## config.mk

```make
export PLATFORM = asap7
export DESIGN_NAME = mem_arbiter
export DESIGN_NICKNAME = d
export VERILOG_FILES = /design/src/rtl/mem_arbiter.sv
export SDC_FILE = /design/constraint.sdc
export NUM_CORES = 1
export LEC_CHECK = 0
export BUFFER_PORTS_ARGS = -buffer_cell BUFx2_ASAP7_75t_R
export CAP_MARGIN = 20
export CELL_PAD_IN_SITES_DETAIL_PLACEMENT = 1
export CELL_PAD_IN_SITES_GLOBAL_PLACEMENT = 2
export CORE_AREA = 0.5 0.5 15.3 15.5
export CORNER = TC
export CTS_CLUSTER_DIAMETER = 15
export DETAILED_ROUTE_END_ITERATION = 12
export DIE_AREA = 0 0 15.8 16
export MAX_ROUTING_LAYER = M5
export PLACE_DENSITY_LB_ADDON = 0.1
export SYNTH_ARGS = -nofsm -noshare
export SYNTH_HDL_FRONTEND = slang
export SYNTH_SLANG_ARGS = --single-unit
```

## constraint.sdc

```tcl
# times in ps, capacitances in fF
create_clock -name clk -period 310 [get_ports clk]
set_clock_uncertainty 5 [all_clocks]
set_input_delay 62 -clock clk [delete_from_list [all_inputs] [get_ports clk]]
set_output_delay 62 -clock clk [all_outputs]
set_load 1 [all_outputs]
```

## src/rtl/mem_arbiter.sv

```systemverilog
// mem_arbiter: two-port arbiter in front of a single byte-addressed memory.
//   Port 0 is instruction fetch, port 1 is load/store. One transaction runs
//   at a time through IDLE -> ACCESS -> RESP, so at most one transaction
//   completes every three cycles.
//
// Configuration macro:
//   MEM_ARBITER_RR_EN  defined   : simultaneous requests are granted round-robin
//                      undefined : simultaneous requests go to port 1 (fixed priority)
//
// Ports:
//   clk, reset_n       clock, asynchronous active-low reset
//   req_valid_i[1:0]   per-port request valid
//   req_ready_o[1:0]   per-port grant (IDLE only, combinational from req_valid_i)
//   req_we_i[1:0]      per-port write enable
//   req_addr_i         per-port byte address, port n at [n*AWIDTH +: AWIDTH]
//   req_wdata_i        per-port write data,   port n at [n*DWIDTH +: DWIDTH]
//   rsp_valid_o[1:0]   one-cycle response pulse to the accepted port
//   rsp_err_o          out-of-range flag, valid with rsp_valid_o
//   rsp_rdata_o        read data, valid with rsp_valid_o
//   mem_en_o, mem_wen_o, mem_addr_o, mem_wdata_o   memory access strobes
//   mem_rdata_i        combinational read data from the memory
module mem_arbiter #(
  parameter int unsigned  MEMSIZE   = 'h400,
  parameter int unsigned  DWIDTH    = 32,
  localparam int unsigned BYTESPERW = DWIDTH / 8,
  localparam int unsigned AWIDTH    = $clog2(MEMSIZE)
) (
  input  logic                  clk,
  input  logic                  reset_n,
  input  logic [1:0]            req_valid_i,
  output logic [1:0]            req_ready_o,
  input  logic [1:0]            req_we_i,
  input  logic [2*AWIDTH-1:0]   req_addr_i,
  input  logic [2*DWIDTH-1:0]   req_wdata_i,
  output logic [1:0]            rsp_valid_o,
  output logic                  rsp_err_o,
  output logic [DWIDTH-1:0]     rsp_rdata_o,
  output logic                  mem_en_o,
  output logic                  mem_wen_o,
  output logic [AWIDTH-1:0]     mem_addr_o,
  output logic [DWIDTH-1:0]     mem_wdata_o,
  input  logic [DWIDTH-1:0]     mem_rdata_i
);

  typedef enum logic [1:0] {
    IDLE   = 2'd0,
    ACCESS = 2'd1,
    RESP   = 2'd2
  } state_e;

  state_e              state_q, state_d;
  logic                port_q, port_d;
  logic                we_q, we_d;
  logic [AWIDTH-1:0]   addr_q, addr_d;
  logic [DWIDTH-1:0]   wdata_q, wdata_d;
  logic                last_grant_q, last_grant_d;
  logic [DWIDTH-1:0]   rdata_q, rdata_d;
  logic                err_q, err_d;

  logic [1:0]          grant_c;
  logic                both_pick_c;
  logic                accept_c;
  logic                grant_id_c;
  logic [31:0]         last_byte_c;
  logic                oor_c;

  // Winner when both ports request in the same IDLE cycle (1 = port 1).
`ifdef MEM_ARBITER_RR_EN
  assign both_pick_c = ~last_grant_q;
`else
  logic unused_last_grant;
  assign both_pick_c       = 1'b1;
  assign unused_last_grant = last_grant_q;
`endif

  // Grant: only in IDLE, only out of reset, only to a requesting port.
  always_comb begin
    grant_c = 2'b00;
    if (reset_n && (state_q == IDLE)) begin
      case (req_valid_i)
        2'b01:   grant_c = 2'b01;
        2'b10:   grant_c = 2'b10;
        2'b11:   grant_c = both_pick_c ? 2'b10 : 2'b01;
        default: grant_c = 2'b00;
      endcase
    end
  end

  assign accept_c   = |grant_c;
  assign grant_id_c = grant_c[1];

  // Last byte touched by the latched access; beyond the memory means error.
  assign last_byte_c = 32'(addr_q) + 32'(BYTESPERW - 1);
  assign oor_c       = (last_byte_c > 32'(MEMSIZE - 1));

  // State register and transaction latches.
  always_ff @(posedge clk or negedge reset_n) begin
    if (!reset_n) begin
      state_q      <= IDLE;
      port_q       <= 1'b0;
      we_q         <= 1'b0;
      addr_q       <= '0;
      wdata_q      <= '0;
      last_grant_q <= 1'b1;
      rdata_q      <= '0;
      err_q        <= 1'b0;
    end else begin
      state_q      <= state_d;
      port_q       <= port_d;
      we_q         <= we_d;
      addr_q       <= addr_d;
      wdata_q      <= wdata_d;
      last_grant_q <= last_grant_d;
      rdata_q      <= rdata_d;
      err_q        <= err_d;
    end
  end

  // Next-state and latch updates.
  always_comb begin
    state_d      = state_q;
    port_d       = port_q;
    we_d         = we_q;
    addr_d       = addr_q;
    wdata_d      = wdata_q;
    last_grant_d = last_grant_q;
    rdata_d      = rdata_q;
    err_d        = err_q;
    case (state_q)
      IDLE: begin
        if (accept_c) begin
          state_d      = ACCESS;
          port_d       = grant_id_c;
          last_grant_d = grant_id_c;
          we_d         = grant_id_c ? req_we_i[1] : req_we_i[0];
          addr_d       = grant_id_c ? req_addr_i[AWIDTH +: AWIDTH]
                                    : req_addr_i[0 +: AWIDTH];
          wdata_d      = grant_id_c ? req_wdata_i[DWIDTH +: DWIDTH]
                                    : req_wdata_i[0 +: DWIDTH];
        end
      end
      ACCESS: begin
        state_d = RESP;
        err_d   = oor_c;
        rdata_d = (oor_c || we_q) ? '0 : mem_rdata_i;
      end
      RESP:    state_d = IDLE;
      default: state_d = IDLE;
    endcase
  end

  assign req_ready_o = grant_c;
  assign rsp_valid_o = (state_q == RESP) ? (port_q ? 2'b10 : 2'b01) : 2'b00;
  assign rsp_err_o   = err_q;
  assign rsp_rdata_o = rdata_q;

  // Memory strobes live only in ACCESS; an out-of-range access never enables.
  assign mem_en_o    = (state_q == ACCESS) && !oor_c;
  assign mem_wen_o   = (state_q == ACCESS) && !oor_c && we_q;
  assign mem_addr_o  = (state_q == ACCESS) ? addr_q  : '0;
  assign mem_wdata_o = (state_q == ACCESS) ? wdata_q : '0;

endmodule

```

==> flow_summary.yaml, run 1 <==
yosys:
  synth.largest_area_cell: "DFFASRHQNx1"
  ys_ff_latch: 79
  ys_warn_count: 1
  yosys-top-cells-area: "DFFASRHQNx1 45%, INVx1 8.3%, OA211x2 7.6%"
  yosysSeqAreaShare_pct: 45.3
  avgSynthCellArea_sq_um: 0.132
  postSynthCellCount: 503
  syn_area_sq_um: 66.2
  synth_top_area_share_pct: 45.3
  yosysUniqueCellTypes: 21
layout:
  area_growth_pct: 32.9
  nNetsFinal: 895
  final_area_sq_um: 87.9
  seq_area_sq_um: 29.9
  final_common_cell: "BUFx2"
  mostFrequentLayoutCells: "178 x BUFx2, 123 x INVx1, 79 x DFFASRHQNx1, 79 x TIEHIx1"
  multi_input_area_sq_um: 26.0
  drive_gt1_share_pct: 41.5
  diodes: 0
  postLayoutCoreUtil_pct: 40.2
  instances_no_fill: 888
  fillers: 1497
cts:
  clk_latency_ps: 64
  cts_root_buf: "BUFx4"
  clk_pin_slew_worst_paths_ps: 27
  ctsLongestPathBuffers: 2
  cts_made_buffers: 9
  tritoncts: "done"
  htree_levels: 3
  clock_sinks: 79
timing:
  whs_ps: 18.7
  setup-tns-final_ps: -170
  worst_pin_slew_ps: 120
  rsz0062_at_grt: "true"
  finalSetupViolations: 45
  worst_slack_ps: -7.75
  layout_min_cycle_time_ps: 318
  relSlewSlack_pct: 62.4
  finalHoldViolations: 0
  slew_viol_final: 0
  fmaxAchievable_mhz: 3150
  fin_crit_sh_pct: 103
place:
  post-place-ws_ps: 43.6
  io_buffers: 202
  place_congestion: 0.570
  dpl.hpwl_um: 1270
  dp_cells: 862
  dpl_cell_area_sq_um: 84.4
critical_path:
  rr_startpoint: "state_q[0]"
  cp-start-kind: "register"
  slowest_stage: "DFFASRHQNx1"
  cp_cell_sequence: "INVx3 > BUFx12f > AND3x1 > BUFx2"
  critical_path_required_ps: 243
  cp_slowest_stage_delay_ps: 76
  path_max_fanout: 17
  cp_top_family: "buffers and inverters"
  cp.arrival_ps: 251
  critical_path.startpoint: "state_q[0]"
  worstSetupEndpointType: "output pin"
  critPathKind: "register to output pin"
  crit_buf_inv: 3
detailed_routing:
  ant_nets: 0
  first_iter_violations: 168
  viasPerCell: 6.35
  drc: 0
  dr.pass1.iters: 4
  vias: 5641
  drt-total-wl_um: 1910
  avgRoutedWirePerCell_um: 2.15
status:
  violations: "setup timing"
  outcome: "finished, violations left"
die:
  rows: 55
  ios: 203
  core_sq_um: 219
  dieWidth_um: 15.8
  die_h_um: 16
  start_util_pct: 30.2
  die_area_sq_um: 253
pwr:
  p_per_area_nw_per_um2: 11100
  p_leak_nw: 64.2
  finalPower_mw: 0.972
  ir_worst_vdd_v: 0.00215
global_routing:
  grt_pass1_wl_um: 2860
  grt_max_degree: 46
  grt_use_total_pct: 11.7
  grt_pass1_vias: 5784
  grt-ovfl-total: 0
run:
  drv_cap: 0
worst_hold_path:
  hold_path.class: "input port to register"
  worstHoldStart: "req_wdata_i[10]"
[worst paths after layout]
check | slack (ps) | end | cells past startpoint
max reg2reg | 40 | wdata_q[18] | 5
min in group asynchronous | 23 | we_q | 3
max in group asynchronous | 132 | rsp_rdata_o[16] | 4
max | -8 | mem_wdata_o[28] | 4
min reg2reg | 64 | rsp_err_o | 2
min | 19 | wdata_q[10] | 2
[routing by layer]
metal  track usage [%]  up-vias  wire length [um]
M7                   -        -                 0
M6                   -        0                 0
M5                3.30        0                84
M4                2.44      116               148
M3                17.4      328               886
M2                21.0     3082               794
M1                   -     2115                 -
[layout make-up]
class	count	share of cell area [%]
Clock inverter	4	0.381
Inverter	125	6.27
Tie cell	79	3.93
Clock buffer	12	1.56
Tap cell	110	3.65
Multi-Input combinational cell	253	29.5
Timing Repair Buffer	226	20.6
Sequential cell	79	34.1
[Yosys cell counts]
library cell and n:
AND4x2 1, AO21x1 45, AND2x2 3, BUFx6f 6, BUFx12f 5, OR4x1 2
OR3x1 1, NAND3x2 1, BUFx2 29, DFFASRHQNx1 79, AND3x1 46, OR2x2 1
INVx1 125, OA211x2 43, BUFx3 5, TIEHIx1 1, OAI21x1 1, AO22x1 3
NAND2x1 45, AO22x2 29, AND4x1 32
[registers in the layout (all words and copies together) (netlist names)]
name,flops
we_q,1
port_q,1
wdata_q,32
addr_q,10
state_q,2
rsp_rdata_o,32
rsp_err_o,1
[cells by family (layout without fill, tap and decap cells)]
kind of cell,after synthesis,count (layout),share of synthesized area [%]
AND/OR/NAND/NOR,132,132,18.6
other,1,79,0.0661
AO/OA/AOI/OAI,121,121,20.7
flip-flops,79,79,45.3
buffers and inverters,170,367,15.4
[timing repair]
action	4_1_cts	5_1_grt
cloned	1	2
pin swaps	4	2
setup buffers	3	2
gates resized for setup	8	32
hold endpoints to repair	2	0
setup endpoints to repair	45	46
hold buffers	2	0
[power by group]
| part | switching [mW] | leakage [nW] | internal, mW | total (mW) |
|---|---|---|---|---|
| sequential | 0.0250 | 13.7 | 0.357 | 0.382 |
| combinational | 0.185 | 48.4 | 0.207 | 0.392 |
| clock | 0.112 | 2.07 | 0.0858 | 0.198 |
(Power assumes the default switching activity.)
==> inputs of run 2 (changes only) <==
--- a/config.mk
+++ b/config.mk
@@ -11,6 +11,7 @@
 export CELL_PAD_IN_SITES_GLOBAL_PLACEMENT = 2
 export CORE_AREA = 0.5 0.5 15.3 15.5
 export CORNER = TC
+export CTS_BUF_LIST = BUFx8_ASAP7_75t_R
 export CTS_CLUSTER_DIAMETER = 15
 export DETAILED_ROUTE_END_ITERATION = 12
 export DIE_AREA = 0 0 15.8 16
==> run 2 against run 1 <==
  * Utilization down 0.28 points
  * Register-to-register slack gained 12 ps
  * Critical path type unchanged
  * Combinational power fell by 3%
  * Hold slack worse by 7.1 ps
  * Via count decreased by 0.80%
  * Sequential share of layout area up 0.24 points
  * The flow now finishes without violations
  * Fmax increased by 3.7%
==> flow_summary.yaml, run 2 (synthesis gave the netlist of run 1 again) <==
run:
  drv_cap: 0
cts:
  ctsLongestPathBuffers: 2
  htree_levels: 3
  clock_sinks: 79
  clk_latency_ps: 54
  clk_pin_slew_worst_paths_ps: 17
  tritoncts: "done"
  cts_made_buffers: 9
  cts_root_buf: "BUFx8"
place:
  io_buffers: 202
  dpl.hpwl_um: 1270
  dp_cells: 862
  post-place-ws_ps: 43.6
  place_congestion: 0.570
  dpl_cell_area_sq_um: 84.4
detailed_routing:
  dr.pass1.iters: 4
  wl_m3_um: 856
  m4RoutedLength_um: 137
  viasPerCell: 6.34
  avgRoutedWirePerCell_um: 2.10
  drt-m2-wl_um: 776
  ant_nets: 0
  drt-total-wl_um: 1860
  highest_layer: "M5"
  vias: 5596
  first_iter_violations: 124
  drc: 0
critical_path:
  worstSetupEndpointType: "output pin"
  critPathKind: "register to output pin"
  critical_path_required_ps: 243
  critical_path.startpoint: "addr_q[2]"
  ff2ff_path_depth: 4
  r2r_slack_ps: 53
  r2r_end: "wdata_q[18]"
  cp-start-kind: "register"
  rr_startpoint: "state_q[1]"
  path_max_fanout: 3
  cp.arrival_ps: 239
timing:
  slew_viol_final: 0
  finalSetupViolations: 0
  finalHoldViolations: 0
  worst_pin_slew_ps: 121
  worst_slack_ps: 3.72
  fmaxAchievable_mhz: 3270
  relSlewSlack_pct: 62.0
  fin_crit_sh_pct: 98.8
  layout_min_cycle_time_ps: 306
  rsz0062_at_grt: "true"
global_routing:
  grt_pass1_wl_um: 2840
  grt-ovfl-total: 0
  grt_pass1_vias: 5739
  grt_max_degree: 46
  grt_use_total_pct: 11.6
layout:
  area_growth_pct: 32.0
  nNetsFinal: 889
  diodes: 0
  instances_no_fill: 882
  mostFrequentLayoutCells: "201 x BUFx2, 125 x INVx1, 79 x DFFASRHQNx1, 79 x TIEHIx1"
  drive_gt1_share_pct: 40.8
  final_area_sq_um: 87.3
  final_common_cell: "BUFx2"
die:
  die_h_um: 16
  ios: 203
  rows: 55
  dieWidth_um: 15.8
  die_area_sq_um: 253
  start_util_pct: 30.2
  core_sq_um: 219
pwr:
  p_int_mw: 0.674
  power.share.sequential_pct: 38.4
  ir_worst_vdd_v: 0.00292
  combPwrFrac_pct: 38.2
  netSwitchingFraction_pct: 32.4
  p_leak_nw: 62.4
  clkPwrFrac_pct: 23.3
  finalPower_mw: 0.998
  p_per_area_nw_per_um2: 11400
  p_sw_mw: 0.323
status:
  outcome: "completed"
worst_hold_path:
  hold_path.class: "input port to async pin"
-- run 2: power groups by stage --
stage	Combinational [mW]	Clock, mW	Sequential, mW
3_3_place_gp	0.375	0	0.390
5_1_grt	0.404	0.247	0.388
4_1_cts	0.383	0.237	0.384
6_report	0.382	0.233	0.383
2_1_floorplan	0.270	0	0.387
3_5_place_dp	0.377	0	0.391
-- run 2: metrics by stage --
stage          TNS (ps)  util (%)  hold WS, ps
5_1_grt           -84.8      39.9         9.95
4_1_cts               0      39.8         11.4
6_report              0      39.9         11.6
3_3_place_gp          0      38.6         56.5
3_5_place_dp          0      38.6         56.4
2_1_floorplan         0         -         35.8
-- run 2: per-layer routing --
metal	up-vias	GRT usage, %
M3	301	17.3
M2	3080	20.8
M1	2103	-
M5	0	3.11
M7	-	-
M4	112	2.49
M6	0	-
-- run 2: timing repair --
item                       CTS  global route
hold buffers                 1             0
setup buffers                2             0
gates resized for setup      5             5
setup endpoints to repair   45            45
hold endpoints to repair     2             0
cloned                       1             0
pin swaps                    1             3
-- run 2: area by class of cell --
type	count	area (sq um)
Tap cell	110	3.21
Inverter	125	5.48
Fill cell	1496	132
Tie cell	79	3.46
Clock buffer	10	1.75
Timing Repair Buffer	220	17.1
Clock inverter	6	0.437
Multi-Input combinational cell	253	26.0
Sequential cell	79	29.9
-- run 2: worst max path at each step --
stage,end,slack (ps)
finish,mem_en_o,4
CTS,mem_en_o,0.5
global route,mem_wdata_o[12],-6
floorplan,mem_en_o,50
global placement,wdata_q[17],44
detailed placement,wdata_q[12],44
-- run 2: critical path: stages (launching register included) --
cell	delay [ps]
DFFASRHQNx1	63
OR4x1	41
OR3x1	37
AND2x2	26
BUFx3	18
==> inputs of run 3 (changes only) <==
--- a/config.mk
+++ b/config.mk
@@ -20,3 +20,4 @@
 export SYNTH_ARGS = -nofsm -noshare
 export SYNTH_HDL_FRONTEND = slang
 export SYNTH_SLANG_ARGS = --single-unit
+export TNS_END_PERCENT = 50
==> constraint.sdc (replaced) <==
# times in ps, capacitances in fF
create_clock -name clk -period 340 [get_ports clk]
set_clock_uncertainty 5 [all_clocks]
set_input_delay 68 -clock clk [delete_from_list [all_inputs] [get_ports clk]]
set_output_delay 68 -clock clk [all_outputs]
set_load 1 [all_outputs]
==> run 3 against run 2 <==
  * Total power decreased by 9.1%
  * Die area unchanged
  * Final cell count decreased by 0.34%
  * Sequential power decreased by 8.6%
  * Global-route usage decreased by 0.062 points
  * Wire length decreased by 0.92%
  * Critical path depth unchanged
  * Count of clock-buffer cells in the layout increased by 1
  * Clock power decreased by 9.0%
  * Flip-flop and latch count unchanged
  * First-iteration DRC count increased by 4.8%
  * Critical path type unchanged
==> flow_summary.yaml, run 3 (synthesis gave the netlist of run 1 again) <==
timing:
  worst_pin_slew_ps: 122
  setup-tns-final_ps: 0
  fmaxAchievable_mhz: 3070
  finalHoldViolations: 0
  finalSetupViolations: 0
  slew_viol_final: 0
  rsz0062_at_grt: "false"
  layout_min_cycle_time_ps: 326
  relSlewSlack_pct: 62.0
  fin_crit_sh_pct: 95.9
critical_path:
  cp.depth: 4
  cp_top_family: "buffers and inverters"
  ff2ff_path_depth: 5
  critPathKind: "register to output pin"
  slowest_stage: "DFFASRHQNx1"
  rr_startpoint: "state_q[0]"
  crit_end: "mem_wdata_o[28]"
  path_max_fanout: 18
  cp.arrival_ps: 253
  cp_slowest_stage_delay_ps: 75
  r2r_slack_ps: 45
  critical_path_required_ps: 267
  worstSetupEndpointType: "output pin"
  cp-start-kind: "register"
  r2r_end: "wdata_q[15]"
  critical_path.startpoint: "state_q[0]"
  crit_buf_inv: 3
  cp_cell_sequence: "INVx4 > BUFx3 > AND3x1 > BUFx2"
die:
  dieWidth_um: 15.8
  ios: 203
  die_area_sq_um: 253
  core_sq_um: 219
  die_h_um: 16
  start_util_pct: 30.2
  rows: 55
cts:
  cts_root_buf: "BUFx8"
  htree_levels: 3
  ctsLongestPathBuffers: 2
  cts_made_buffers: 9
  tritoncts: "done"
  clk_latency_ps: 53
  cts_hold_buf: 0
  clock_sinks: 79
  clk_pin_slew_worst_paths_ps: 15
global_routing:
  grt_pass1_vias: 5870
  grt_max_degree: 72
  grt_use_total_pct: 11.5
  grt_pass1_wl_um: 2860
  grt-ovfl-total: 0
run:
  drv_cap: 0
detailed_routing:
  first_iter_violations: 130
  drc: 0
  dr.pass1.iters: 2
  viasPerCell: 6.37
  avgRoutedWirePerCell_um: 2.09
  vias: 5603
  ant_nets: 0
  drt-total-wl_um: 1840
pwr:
  p_leak_nw: 61.4
  p_per_area_nw_per_um2: 10400
  ir_worst_vdd_v: 0.00241
layout:
  instances_no_fill: 879
  mostFrequentLayoutCells: "202 x BUFx2, 125 x INVx1, 79 x DFFASRHQNx1, 79 x TIEHIx1, 46 x AND3x1"
  diodes: 0
  fillers: 1471
  area_growth_pct: 31.2
  final_common_cell: "BUFx2"
  drive_gt1_share_pct: 40.4
  nNetsFinal: 887
place:
  dpl.hpwl_um: 1300
  place_congestion: 0.556
  dp_cells: 863
  io_buffers: 202
worst_hold_path:
  hold_path.class: "input port to async pin"
status:
  outcome: "completed"
run 3: changes by cell type in the layout (fill, tap and decap cells not counted), sizes merged:
cell	delta
BUF	-1
INV	-2
run 3: area by class of cell:
class,instances,area (sq um),share of cell area (%)
timing repair buffer,218,16.5,19.0
inverter,125,5.51,6.35
sequential,79,29.9,34.5
clock buffer,11,1.92,2.22
clock inverter,4,0.262,0.302
multi-input combinational,253,26.0,29.9
tap,110,3.21,3.69
tie,79,3.46,3.98
run 3: report_power, final:
| group | internal, mW | switching [mW] |
|---|---|---|
| logic | 0.178 | 0.166 |
| clock network | 0.113 | 0.0985 |
| registers | 0.327 | 0.0232 |
run 3: worst register-to-register path, stage delays in order, from the launching register on:
cell and delay (ps):
DFFASRHQNx1 75, BUFx3 31, AND3x1 25, NAND3x2 30, BUFx3 57, OA211x2 56
run 3: timing repair:
item / CTS / global route
resized for setup: 1 / 1
setup buffers: 0 / 1
endpoints found under the setup margin: 38 / 34
run 3: worst min path at each step:
stage / cells past startpoint / slack, ps / endpoint
global route: 1 / 11 / wdata_q[31]
global placement: 2 / 64 / rsp_err_o
floorplan: 0 / 42 / addr_q[0]
detailed placement: 2 / 65 / rsp_err_o
CTS: 1 / 12 / state_q[1]
finish: 1 / 12 / state_q[1]
run 3: routing by layer:
metal,routed length (um),vias up,track usage (%)
M1,-,2098,-
M2,748,3081,20.3
M3,856,314,17.0
M4,141,110,2.58
M5,92,0,3.61
M6,0,0,-
M7,0,-,-
run 3: stage by stage:
step                      worst slack, ps  hold WS (ps)  cell area (sq um)  utilization (%)  total power, mW
after detailed placement             31.3          64.9               84.5             38.6            0.701
after global placement               34.0          64.3               84.5             38.6            0.699
after CTS                           0.676          11.5               86.7             39.6            0.914
final                                13.8          12.4               86.8             39.7            0.907
after floorplan                      74.1          41.8               69.6                -            0.599
after global routing                 5.19          11.3               86.8             39.7            0.943
